--- config.mk ---
export PLATFORM = ihp-sg13g2
export DESIGN_NAME = tx_sched
export DESIGN_NICKNAME = d
export VERILOG_FILES = /design/src/rtl/tx_sched_pkg.sv /design/src/rtl/tx_rr_arbiter.sv /design/src/rtl/tx_sched.sv
export SDC_FILE = /design/constraint.sdc
export NUM_CORES = 1
export LEC_CHECK = 0
export ABC_AREA = 1
export BUFFER_PORTS_ARGS = -buffer_cell sg13g2_buf_2
export CORE_MARGIN = 30
export CORE_UTILIZATION = 54
export CTS_CLUSTER_SIZE = 8
export DETAILED_ROUTE_END_ITERATION = 8
export PLACE_DENSITY = 0.92
export SYNTH_ARGS = -nofsm -noshare
export SYNTH_HDL_FRONTEND = slang
export SYNTH_SLANG_ARGS = --single-unit
export TNS_END_PERCENT = 30
--- constraint.sdc ---
create_clock -name clk -period 2.5 [get_ports clk]
set_clock_uncertainty 0.05 [all_clocks]
set_input_delay 0.25 -clock clk [delete_from_list [all_inputs] [get_ports clk]]
set_output_delay 0.25 -clock clk [all_outputs]
set_load 0.005 [all_outputs]
--- src/rtl/tx_sched_pkg.sv ---
// Shared types and constants for the transmit byte-slot scheduler.
// Optional SKP ordered-set insertion is enabled with `define TX_SCHED_SKP_EN.
package tx_sched_pkg;

`ifdef TX_SCHED_SKP_EN
  typedef enum logic [1:0] {
    ST_IDLE = 2'd0,
    ST_DATA = 2'd1,
    ST_SKP  = 2'd2
  } state_t;
`else
  typedef enum logic [1:0] {
    ST_IDLE = 2'd0,
    ST_DATA = 2'd1
  } state_t;
`endif

  localparam logic [7:0] COM = 8'hBC;
  localparam logic [7:0] SKP = 8'h1C;

  localparam logic [1:0] W8  = 2'b00;
  localparam logic [1:0] W16 = 2'b01;
  localparam logic [1:0] W32 = 2'b10;

  // Reserved width code falls back to a single byte.
  function automatic logic [1:0] norm_width(input logic [1:0] w);
    return (w == 2'b11) ? W8 : w;
  endfunction

  // Slots remaining after the first one of a frame of the given width.
  function automatic logic [1:0] extra_slots(input logic [1:0] w);
    case (w)
      W16:     return 2'd1;
      W32:     return 2'd3;
      default: return 2'd0;
    endcase
  endfunction

endpackage

--- src/rtl/tx_rr_arbiter.sv ---
// Two-input round-robin arbiter. Grants are combinational in the cycle
// where the scheduler allows one; the pointer remembers the last winner.
module tx_rr_arbiter (
  input  logic clk,
  input  logic rst,
  input  logic en,
  input  logic req0,
  input  logic req1,
  output logic gnt0,
  output logic gnt1
);

  // last1 = 1 means requester 1 won last, so requester 0 is favoured.
  logic last1;

  // Grant decode: a lone requester wins, ties go to the one not served last.
  always_comb begin
    gnt0 = en & req0 & (~req1 | last1);
    gnt1 = en & req1 & (~req0 | ~last1);
  end

  // Pointer update on every issued grant.
  always_ff @(posedge clk or negedge rst) begin
    if (!rst) begin
      last1 <= 1'b1;
    end else if (gnt0) begin
      last1 <= 1'b0;
    end else if (gnt1) begin
      last1 <= 1'b1;
    end
  end

endmodule

--- src/rtl/tx_sched.sv ---
// Byte-slot transmit scheduler: sends COM while idle, grants one of two
// requesters at slot boundaries and holds its payload for 1/2/4 slots.
// Optional SKP insertion every SKP_INTERVAL frames: `define TX_SCHED_SKP_EN.
//
// state   | meaning
// IDLE    | sending COM (K=1, 8'hBC)
// DATA    | holding captured payload for 1/2/4 slots
// SKP     | one slot of SKP (K=1, 8'h1C), only with TX_SCHED_SKP_EN
module tx_sched #(
  parameter int SLOT_CYCLES  = 10,
  parameter int SKP_INTERVAL = 8
) (
  input  logic        clk,
  input  logic        rst,
  input  logic        enb,
  input  logic        req0,
  input  logic        req1,
  input  logic [1:0]  w0,
  input  logic [1:0]  w1,
  input  logic [31:0] d0,
  input  logic [31:0] d1,
  output logic        gnt0,
  output logic        gnt1,
  output logic        K,
  output logic [1:0]  dataS,
  output logic [7:0]  dataIn,
  output logic [15:0] dataIn16,
  output logic [31:0] dataIn32,
  output logic        busy
);
  import tx_sched_pkg::*;

  localparam int CW = (SLOT_CYCLES > 1) ? $clog2(SLOT_CYCLES) : 1;
  localparam logic [CW-1:0] SLOT_LAST = CW'(SLOT_CYCLES - 1);

  if (SLOT_CYCLES < 2) begin : g_bad_slot
    $error("SLOT_CYCLES must be at least 2");
  end
  if (SKP_INTERVAL < 1) begin : g_bad_interval
    $error("SKP_INTERVAL must be at least 1");
  end

  state_t        state;
  logic [CW-1:0] slot_cnt;
  logic [1:0]    slots_left;
  logic          decision;
  logic          frame_done;
  logic          skp_due;
  logic          arb_en;
  logic          gnt;
  logic [1:0]    sel_w;
  logic [31:0]   sel_d;

`ifdef TX_SCHED_SKP_EN
  localparam int XW = $clog2(SKP_INTERVAL + 1);
  logic [XW-1:0] xfer_cnt;
`endif

  // Decision-point decode and selection of the winning requester's payload.
  always_comb begin
    decision   = enb && (slot_cnt == SLOT_LAST);
    frame_done = (state != ST_DATA) || (slots_left == 2'd0);
`ifdef TX_SCHED_SKP_EN
    skp_due    = (xfer_cnt >= XW'(SKP_INTERVAL));
`else
    skp_due    = 1'b0;
`endif
    arb_en     = decision && frame_done && !skp_due;
    gnt        = gnt0 | gnt1;
    sel_w      = norm_width(gnt0 ? w0 : w1);
    sel_d      = gnt0 ? d0 : d1;
  end

  tx_rr_arbiter u_arb (
    .clk  (clk),
    .rst  (rst),
    .en   (arb_en),
    .req0 (req0),
    .req1 (req1),
    .gnt0 (gnt0),
    .gnt1 (gnt1)
  );

  // Slot timing, state and registered transmitter outputs; all frozen while enb=0.
  always_ff @(posedge clk or negedge rst) begin
    if (!rst) begin
      state      <= ST_IDLE;
      slot_cnt   <= '0;
      slots_left <= 2'd0;
      busy       <= 1'b0;
      K          <= 1'b1;
      dataS      <= W8;
      dataIn     <= COM;
      dataIn16   <= 16'h0000;
      dataIn32   <= 32'h0000_0000;
`ifdef TX_SCHED_SKP_EN
      xfer_cnt   <= '0;
`endif
    end else if (enb) begin
      slot_cnt <= decision ? '0 : slot_cnt + CW'(1);
      if (decision) begin
        if (!frame_done) begin
          slots_left <= slots_left - 2'd1;
`ifdef TX_SCHED_SKP_EN
        end else if (skp_due) begin
          state    <= ST_SKP;
          busy     <= 1'b1;
          K        <= 1'b1;
          dataS    <= W8;
          dataIn   <= SKP;
          xfer_cnt <= '0;
`endif
        end else if (gnt) begin
          state      <= ST_DATA;
          busy       <= 1'b1;
          K          <= 1'b0;
          dataS      <= sel_w;
          slots_left <= extra_slots(sel_w);
          case (sel_w)
            W16:     dataIn16 <= sel_d[15:0];
            W32:     dataIn32 <= sel_d;
            default: dataIn   <= sel_d[7:0];
          endcase
`ifdef TX_SCHED_SKP_EN
          xfer_cnt <= xfer_cnt + XW'(1);
`endif
        end else begin
          state  <= ST_IDLE;
          busy   <= 1'b0;
          K      <= 1'b1;
          dataS  <= W8;
          dataIn <= COM;
        end
      end
    end
  end

endmodule

==> metrics, run 1 <==
status complete, but fails checks; violated checks max-fanout violations; share of layout cells above drive strength 1 29.4%; Crit path max-delay family buffers and inverters; critical path's largest stage delay 0.26 ns; Hold Fails Final Rpt 0; hold path endpoint slot_cnt[0]$_DFFE_PN0P_; synth top area cells dfrbpq_1 56%, o21ai_1 13%, nand2_1 9.3%; total track usage 7.34%; die span in y 164 um; clk buf depth 2; most frequent cells in the layout 134 x buf_2, 84 x o21ai_1, 75 x nand2_1; core footprint 10600 um2; largest net degree at the start of global routing 17; root buf cell buf_4; Final setup viols 0; Skew-Pair Late Insertion Delay 0.33 ns; num rows 27; Final Max Slew Viols 0; vias per inst 5.64; RePlAce Congestion 0.597; Num Clock Sinks 67; worst path cell trace nand3_1, nor2b_2, nand3_1, buf_1, buf_1, buf_1, buf_1, buf_1, nand2b_1, o21ai_1, o21ai_1; placed cells 511; CP bufs+invs 5; routed wire length per instance 26.8 um; grt ovf 0; Setup crit start kind register; post-synthesis sequential area ratio 56.0%; Final period util 79.8%; Port Buffers 134; Required @ worst endpoint 2.64 ns; most frequent CP cell buf_1; hold_buf cts 0; Post-Syn Instances 361; top cell type's share of synthesized area 56.0%; Post-Syn Nets 434; Lkg Pwr 244 nW; FF-to-FF setup slack 0.51 ns; hpwl dp 12200 um; reg2reg path depth 11; Initial DRC Count 153; # Post-CTS Setup Buffers 0; net count of the finished layout 603; first-pass GRT wire length 21200 um; Seq cells post-synth 67; worst vdd ir 10.8 mV; Setup crit end kind register; Worst Hold Depth 2; Cell variety after synth 23; Post-CTS Resized 0; Power Density 470 nW/um2; DR vias 3051; CP max stage cell nand3_1; Syn-to-layout area delta 27.7%; Finished Layout Cells 541; Max-slew headroom 87.0%; Die X 164 um; number of global-route vias before repair 2937; leading area contributor after synthesis dfrbpq_1; worst reg2reg path endpoint dataIn32[17]$_DFFE_PN0P_; H-Tree Level Count 4; Arr. time, crit path 2.13 ns; Worst-Margin Slew 0.325 ns; RSZ-0062 raised after global routing no; clock-pin slew on the worst setup and hold paths 0.03 ns; most common cell after layout, fill and taps aside buf_2; TAP cells 0; TritonCTS Buffers 17; CTS tree built; Die ar. 27000 um2; Setup CP Type register to register; MaxCap Viol Count 0; crit path max fanout 8; max-fanout violation count 1; drt pass-1 iters 4; Initial Utilization 55.4%; number of nets with antenna violations after routing 0; antenna cells 0; Remaining DRCs 0; synthesized area 5860 um2; Hold WC Path Type input port to register; Syn Area/Cell 16.2 um2; final setup TNS 0 ns; critical hold path startpoint enb; final wirelength 14500 um; I/O pins 135; r2r startpoint slot_cnt[0]$_DFFE_PN0P_; yosys warns 1; antenna violations before repair 0; Tmin final 1.99 ns; FMAX 502 MHz
==> logic make-up (layout without fill, tap and decap cells) <==
logic type	Yosys count	count (layout)	synth area share, %
buffers and inverters	52	232	8.48
AOI/OAI and AO/OA	96	96	15.1
and+or+nand+nor	144	144	20.0
xor gates and xnor gates	2	2	0.495
DFF	67	67	56.0
==> sequential cells by signal (all words and copies together), names as in the netlist <==
name,cells
K,1
dataIn,8
dataIn16,16
dataIn32,32
dataS,2
slot_cnt,4
slots_left,2
state,1
u_arb.last1,1
==> power breakdown <==
part	internal [mW]	total (mW)	switching [mW]
Clock	0.497	0.796	0.300
Sequential	1.95	2.09	0.135
Combinational	0.314	0.631	0.317
==> worst max-delay path by stage <==
| stage | from | to | slack, ns | depth (start not counted) |
|---|---|---|---|---|
| floorplan | enb | dataIn[1]$_DFFE_PN0P_ | 1.21 | 12 |
| global placement | enb | dataIn32[18]$_DFFE_PN0P_ | 0.63 | 12 |
| detailed placement | enb | dataIn32[17]$_DFFE_PN0P_ | 0.46 | 12 |
| CTS | slot_cnt[0]$_DFFE_PN0P_ | dataIn32[17]$_DFFE_PN0P_ | 0.53 | 11 |
| global route | slot_cnt[0]$_DFFE_PN0P_ | dataIn32[17]$_DFFE_PN0P_ | 0.36 | 11 |
| finish | slot_cnt[0]$_DFFE_PN0P_ | dataIn32[17]$_DFFE_PN0P_ | 0.51 | 11 |
==> worst reg2reg max path, stage by stage, from the launching register on <==
cell,delay [ns]
dfrbpq_1,0.22
nand3_1,0.12
nor2b_2,0.15
nand3_1,0.26
buf_1,0.20
buf_1,0.16
buf_1,0.15
buf_1,0.14
buf_1,0.16
nand2b_1,0.07
o21ai_1,0.06
o21ai_1,0.11
==> metal layers <==
metal	global-route usage (%)	routed length [um]
Metal5	0	5
Metal3	10.8	5960
Metal4	0	352
Metal2	19.5	8160
==> layout make-up <==
| cell class | instances | area [um2] |
|---|---|---|
| clock inverters | 13 | 70.8 |
| clock buffers | 17 | 392 |
| flip-flops and latches | 67 | 3280 |
| repair buffers | 173 | 1500 |
| fillers | 501 | 3100 |
| inverters | 29 | 158 |
| multi-input cells | 242 | 2080 |
==> per-stage QoR <==
stage                     util (%)  instance area [um2]  worst slack (ns)  hold WS [ns]  power, mW
after floorplan                  -                 5860              1.21         0.219       2.34
after global placement        66.4                 7020             0.629         0.228       2.71
after detailed placement      66.4                 7020             0.465         0.231       2.75
after CTS                     70.7                 7490             0.527        0.0309       3.54
after global routing          70.7                 7490             0.364        0.0235       3.68
final                         70.7                 7490             0.506        0.0415       3.51
==> cells in the mapped netlist <==
| cell | instances |
|---|---|
| nand2_1 | 75 |
| xnor2_1 | 1 |
| nand4_1 | 3 |
| nor2b_2 | 1 |
| buf_4 | 11 |
| nand2b_1 | 28 |
| nor2_1 | 13 |
| dfrbpq_1 | 67 |
| inv_1 | 29 |
| buf_1 | 1 |
| and3_1 | 1 |
| a21oi_2 | 1 |
| nand2_2 | 4 |
| nand3_1 | 14 |
| a22oi_1 | 1 |
| nor2_2 | 2 |
| buf_8 | 5 |
| nor3_1 | 3 |
| buf_2 | 6 |
| a21o_1 | 2 |
| xor2_1 | 1 |
| a21oi_1 | 8 |
| o21ai_1 | 84 |
Power figures use the tool's default switching activity.
==> run 2, diff against run 1 <==
--- a/config.mk
+++ b/config.mk
@@ -8,10 +8,10 @@
 export ABC_AREA = 1
 export BUFFER_PORTS_ARGS = -buffer_cell sg13g2_buf_2
 export CORE_MARGIN = 30
-export CORE_UTILIZATION = 54
+export CORE_UTILIZATION = 50
 export CTS_CLUSTER_SIZE = 8
 export DETAILED_ROUTE_END_ITERATION = 8
-export PLACE_DENSITY = 0.92
+export PLACE_DENSITY = 0.87
 export SYNTH_ARGS = -nofsm -noshare
 export SYNTH_HDL_FRONTEND = slang
 export SYNTH_SLANG_ARGS = --single-unit
==> constraint.sdc (replaced) <==
create_clock -name clk -period 1.84 [get_ports clk]
set_clock_uncertainty 0.05 [all_clocks]
set_input_delay 0.184 -clock clk [delete_from_list [all_inputs] [get_ports clk]]
set_output_delay 0.184 -clock clk [all_outputs]
set_load 0.005 [all_outputs]
==> run 2 against run 1 <==
The flow still finishes with violations (max-fanout violations). Sequential cell count is the same. Non-clock buffer count increased by 11. Total power up 36%. Global-route usage fell by 0.31 points. Register-to-register slack got worse by 0.27 ns. Worst hold slack lost 0.017 ns. Clock power up 37%. Die area increased by 5.0%. Combinational power increased by 37%. Sequential power grew 35%. Cell count increased by 2.0%. Routed wire length is 0.38% higher. Critical path type is now input port to register.
==> metrics, run 2 (synthesis results as in run 1) <==
MaxCap Viol Count 0 (unchanged); max reg flops 32 (unchanged); Port Buffers 134 (unchanged); vias per inst 5.49 (-2.7%); final setup TNS 0 ns (unchanged); CP max stage cell dlygate4sd3_1; Remaining DRCs 0 (unchanged); die span in y 168 um (+2.5%); switching power 1.03 mW (+36%); I/O pins 135 (unchanged); Lkg Pwr 290 nW (+19%); Crit path max-delay family buffers and inverters; Initial Utilization 51.3% (-4.1 points); Setup crit start kind input port; Finished Layout Cells 552 (+2.0%); num rows 28 (+3.7%); Tmin final 1.64 ns; Syn-to-layout area delta 29.6%; Storage cell area 3280 um2 (unchanged); drt pass-1 iters 4 (unchanged); TritonCTS Buffers 17 (unchanged); antenna violations before repair 0 (unchanged); core footprint 11400 um2 (+8.0%); Final period util 89.4%; Num Clock Sinks 67 (unchanged); RePlAce Congestion 0.586 (-1.8%); worst path cell trace dlygate4sd3_1, buf_2, nand3_1, nor2b_2, buf_1, nand2_2, a21oi_2, nand2_2, buf_4, buf_2, buf_1, o21ai_1; first-pass GRT wire length 21500 um (+1.4%); RSZ-0062 raised after global routing no; hpwl dp 12300 um (+1.3%); Initial DRC Count 142 (-7.2%); Hold WC Path Type input port to register; critical path's largest stage delay 0.34 ns (+0.08 ns); grt ovf 0 (unchanged); status complete, but fails checks; Largest Register dataIn32; net count of the finished layout 614 (+1.8%); worst setup margin 0.195 ns (-0.311 ns); DR vias 3030 (-0.69%); final wirelength 14500 um (+0.38%); hold_ws 0.0244 ns (-0.0171 ns); FMAX 608 MHz; Int Pwr 3.76 mW (+36%); Comb pwr share 18.1% (about the same); clk buf depth 2 (unchanged); Die ar. 28300 um2 (+5.0%); Skew-Pair Late Insertion Delay 0.34 ns (about the same); Max-slew headroom 87.4% (+0.34 points); TAP cells 0 (unchanged); Die X 168 um (+2.5%); CP bufs+invs 6 (+1); root buf cell buf_4; Power Density 630 nW/um2 (+34%); Required @ worst endpoint 1.99 ns (-0.65 ns); violated checks max-fanout violations; Largest regs dataIn32 (32), dataIn16 (16), dataIn (8); largest net degree at the start of global routing 17 (unchanged); most common cell after layout, fill and taps aside buf_2; Final Max Slew Viols 0 (unchanged); max-fanout violation count 1 (unchanged); H-Tree Level Count 4 (unchanged); sw frac 21.4% (+0.044 points); Hold Fails Final Rpt 0 (unchanged); Multi-input gate area 2080 um2 (unchanged); Final setup viols 0 (unchanged); Setup CP Type input port to register; clock-pin slew on the worst setup and hold paths 0.03 ns (about the same); sequential fraction of design power 59.1% (-0.3 points); worst vdd ir 13.5 mV (+25%); routed wire length per instance 26.3 um (-1.6%); most frequent cells in the layout 137 x buf_2, 84 x o21ai_1, 75 x nand2_1; pre-CTS setup slack 0.160 ns (-0.304 ns); fillcell total 571 (+14%); Clock Power Share 22.8% (about the same); placed cells 521 (+2.0%); number of nets with antenna violations after routing 0 (unchanged); total track usage 7.02% (-0.31 points); CTS tree built; number of global-route vias before repair 3121 (+6.3%); antenna cells 0 (unchanged); Worst-Margin Slew 0.316 ns (-0.00858 ns); Setup crit end kind register; share of layout cells above drive strength 1 29.9% (+0.50 points); crit path max fanout 8 (unchanged); Arr. time, crit path 1.79 ns (-0.34 ns)
==> run 2: area by class of cell <==
| type | count | area share, % |
|---|---|---|
| Timing Repair Buffer | 184 | 21.2 |
| Inverter | 29 | 2.08 |
| Clock buffer | 17 | 5.16 |
| Clock inverter | 13 | 0.931 |
| Sequential cell | 67 | 43.2 |
| Multi-Input combinational cell | 242 | 27.4 |
==> run 2: layer usage <==
| layer | global-route usage, % | up-vias | wire length (um) |
|---|---|---|---|
| Metal5 | 0 | - | 7 |
| Metal4 | 0 | 2 | 329 |
| Metal3 | 11.7 | 75 | 6780 |
| Metal2 | 17.0 | 1352 | 7410 |
| Metal1 | - | 1601 | - |
==> run 2: worst paths after layout <==
| check | from | endpoint | slack (ns) | cells past startpoint |
|---|---|---|---|---|
| min in group asynchronous | rst | dataIn32[1]$_DFFE_PN0P_ | 0.18 | 2 |
| worst min-delay path | d0[19] | dataIn32[19]$_DFFE_PN0P_ | 0.02 | 3 |
| max in group asynchronous | rst | dataS[1]$_DFFE_PN0P_ | 1.27 | 3 |
| worst min register to register | dataIn32[10]$_DFFE_PN0P_ | dataIn32[10]$_DFFE_PN0P_ | 0.24 | 2 |
| worst max-delay path | enb | dataIn32[26]$_DFFE_PN0P_ | 0.20 | 12 |
| worst max register to register | slot_cnt[0]$_DFFE_PN0P_ | dataIn32[26]$_DFFE_PN0P_ | 0.24 | 10 |
==> run 2: power by group through the flow <==
stage	Sequential (mW)	Clock [mW]	Combinational, mW
finish	2.83	1.09	0.865
global route	2.87	1.17	0.980
CTS	2.83	1.11	0.890
detailed placement	2.85	0	0.886
global placement	2.84	0	0.856
floorplan	2.82	0	0.355
==> run 2: per-stage QoR <==
| stage | util (%) | cell area [um2] | power [mW] |
|---|---|---|---|
| finish | 66.5 | 7600 | 4.79 |
| global route | 66.5 | 7600 | 5.02 |
| CTS | 66.5 | 7600 | 4.84 |
| detailed placement | 62.3 | 7120 | 3.74 |
| global placement | 62.3 | 7120 | 3.69 |
| floorplan | - | 5860 | 3.18 |
==> run 2: timing repair <==
| item | in CTS | in global routing |
|---|---|---|
| setup buffers | 0 | 0 |
| gates resized for setup | 0 | 0 |
| setup endpoints to repair | 0 | 0 |
| hold endpoints to repair | 1 | 0 |
| hold buffers | 1 | 0 |
==> run 2: worst reg2reg max path: cells and delay by family, from the launching register on <==
kind | cells | stage delay, ns
compound gates | 2 | 0.26
buf+inv | 4 | 0.49
flops | 1 | 0.22
simple gates | 4 | 0.44
==> run 3, diff against run 2 <==
--- a/config.mk
+++ b/config.mk
@@ -12,6 +12,7 @@
 export CTS_CLUSTER_SIZE = 8
 export DETAILED_ROUTE_END_ITERATION = 8
 export PLACE_DENSITY = 0.87
+export REMOVE_ABC_BUFFERS = 1
 export SYNTH_ARGS = -nofsm -noshare
 export SYNTH_HDL_FRONTEND = slang
 export SYNTH_SLANG_ARGS = --single-unit
==> run 3 against run 2 <==
The run still ends with max-fanout violations unresolved. Worst setup slack worse by 0.035 ns. Core utilization shrank 0.41 points. Die area unchanged. Clock-buffer cell count stayed put. Critical path type unchanged. Critical path depth rose by 1. Sequential power is essentially flat.
==> metrics, run 3 (synthesis results as in run 1) <==
switching power 1.02 mW (-0.85%); Power Density 632 nW/um2 (+0.36%); Final Max Slew Viols 0 (unchanged); Port Buffers 134 (unchanged); first-pass GRT wire length 21600 um (+0.27%); clk buf depth 2 (unchanged); clock-pin slew on the worst setup and hold paths 0.03 ns (about the same); most common cell after layout, fill and taps aside buf_2; die span in y 168 um (unchanged); antenna violations before repair 0 (unchanged); share of layout cells above drive strength 1 29.1% (-0.75 points); Die X 168 um (unchanged); H-Tree Level Count 4 (unchanged); Syn-to-layout area delta 28.8%; TAP cells 0 (unchanged); CP bufs+invs 5 (-1); Setup crit start kind input port; worst setup path endpoint dataIn32[4]$_DFFE_PN0P_; Hold Fails Final Rpt 0 (unchanged); Die ar. 28300 um2 (unchanged); TritonCTS Buffers 17 (unchanged); largest net degree at the start of global routing 17 (unchanged); number of nets with antenna violations after routing 0 (unchanged); critical path's largest stage delay 0.34 ns (about the same); worst reg2reg path endpoint dataIn32[4]$_DFFE_PN0P_; sequential fraction of design power 59.2% (about the same); Remaining DRCs 0 (unchanged); Final period util 91.3% (+1.9 points); Num Clock Sinks 67 (unchanged); Worst path depth 13 (+1); reg2reg path depth 10 (unchanged); final wirelength 14700 um (+0.91%); grt ovf 0 (unchanged); Metal2 usage 17.7% (+0.73 points); status complete, but fails checks; Largest Register dataIn32; Required @ worst endpoint 1.98 ns (about the same); net count of the finished layout 611 (-0.49%); worst path cell trace dlygate4sd3_1, buf_2, nand3_1, nor2b_2, buf_1, nand4_1, nand2_2, nor2_2, nand2_2, buf_1, buf_1, nand2_1, o21ai_1; Setup crit end kind register; Finished Layout Cells 549 (-0.54%); Crit path max-delay family buffers and inverters; max reg flops 32 (unchanged); num rows 28 (unchanged); most frequent cells in the layout 135 x buf_2, 84 x o21ai_1, 75 x nand2_1; worst vdd ir 7.34 mV (-46%); crit path max fanout 8 (unchanged); grt peak-use layer Metal2; RePlAce Congestion 0.562 (-4.0%); total track usage 6.88% (-0.14 points); I/O pins 135 (unchanged); vias per inst 5.36 (-2.4%); r2r startpoint slots_left[0]$_DFFE_PN0P_; Initial DRC Count 156 (+9.9%); antenna cells 0 (unchanged); Design Area, Final 7560 um2 (-0.62%); Largest regs dataIn32 (32), dataIn16 (16), dataIn (8); CP max stage cell dlygate4sd3_1; Metal4 global-route usage 0% (unchanged); Hold WC Path Type input port to register; Int Pwr 3.76 mW (-0.11%); FF-to-FF setup slack 0.19 ns (-0.05 ns); GR Layer Usage Metal3 10.6% (-1.1 points); Worst-Margin Slew 0.294 ns (-0.0217 ns); Initial Utilization 51.3% (unchanged); MaxCap Viol Count 0 (unchanged); core footprint 11400 um2 (unchanged); most frequent CP cell buf_1; root buf cell buf_4; Setup CP Type input port to register; Lkg Pwr 284 nW (-2.3%); Max-slew headroom 88.3% (+0.86 points); hpwl dp 12100 um (-1.7%); Util after Layout 66.1% (-0.41 points); max-fanout violation count 1 (unchanged); placed cells 518 (-0.58%); DR vias 2942 (-2.9%); sw frac 21.3% (-0.13 points); FMAX 595 MHz (-2.1%); Clock Power Share 22.9% (about the same); CTS tree built; drt pass-1 iters 4 (unchanged); Area after DPL 7080 um2 (-0.66%); Skew-Pair Late Insertion Delay 0.32 ns (-0.02 ns); number of global-route vias before repair 3027 (-3.0%); Tmin final 1.68 ns (+0.0354 ns); Final setup viols 0 (unchanged); routed wire length per instance 26.7 um (+1.5%); CP startpoint enb; Comb pwr share 17.9% (-0.2 points); RSZ-0062 raised after global routing no; Arr. time, crit path 1.82 ns (+0.03 ns); violated checks max-fanout violations
## run 3: worst min-delay path by stage
stage | cells past startpoint | end | start | slack, ns
global placement | 2 | dataIn32[12]$_DFFE_PN0P_ | dataIn32[12]$_DFFE_PN0P_ | 0.23
finish | 3 | dataIn32[29]$_DFFE_PN0P_ | d0[29] | 0.04
CTS | 3 | dataIn32[29]$_DFFE_PN0P_ | d0[29] | 0.02
detailed placement | 2 | dataIn32[21]$_DFFE_PN0P_ | dataIn32[21]$_DFFE_PN0P_ | 0.23
floorplan | 1 | slot_cnt[0]$_DFFE_PN0P_ | enb | 0.21
global route | 3 | dataIn32[29]$_DFFE_PN0P_ | d0[29] | 0.01
## run 3: per-stage QoR
| stage | total power [mW] | hold WS, ns | TNS [ns] | worst slack (ns) |
|---|---|---|---|---|
| floorplan | 3.16 | 0.213 | -74.58 | -1.52 |
| global placement | 3.67 | 0.227 | 0 | 0.284 |
| detailed placement | 3.72 | 0.230 | 0 | 0.191 |
| CTS | 4.82 | 0.0221 | 0 | 0.164 |
| global route | 5.00 | 0.0140 | 0 | 0.0589 |
| finish | 4.77 | 0.0404 | 0 | 0.160 |
## run 3: worst min-delay path, cell delays in order
cell	delay (ns)
buf_2	0.06
o21ai_1	0.09
o21ai_1	0.05
## run 3: layout make-up
class / count / area [um2]
clock buffers: 17 / 392
clock inverters: 13 / 70.8
fillers: 617 / 3880
inverters: 29 / 158
multi-input cells: 242 / 2080
flip-flops and latches: 67 / 3280
repair buffers: 181 / 1570
## run 3: per-layer routing
layer / wire (um) / vias up
Metal1: - / 1596
Metal2: 8230 / 1313
Metal3: 6310 / 33
Metal4: 113 / 0
Metal5: 0 / -
## run 3: timing repair
action	4_1_cts	5_1_grt
endpoints found under the hold margin	1	0
hold buffers	1	0
resized for setup	0	0
setup buffers	0	0
## run 3: power groups by stage
stage | sequential [mW] | combinational (mW) | clock, mW
floorplan | 2.82 | 0.334 | 0
global placement | 2.83 | 0.844 | 0
detailed placement | 2.84 | 0.873 | 0
CTS | 2.83 | 0.878 | 1.11
global route | 2.86 | 0.962 | 1.17
finish | 2.83 | 0.854 | 1.09
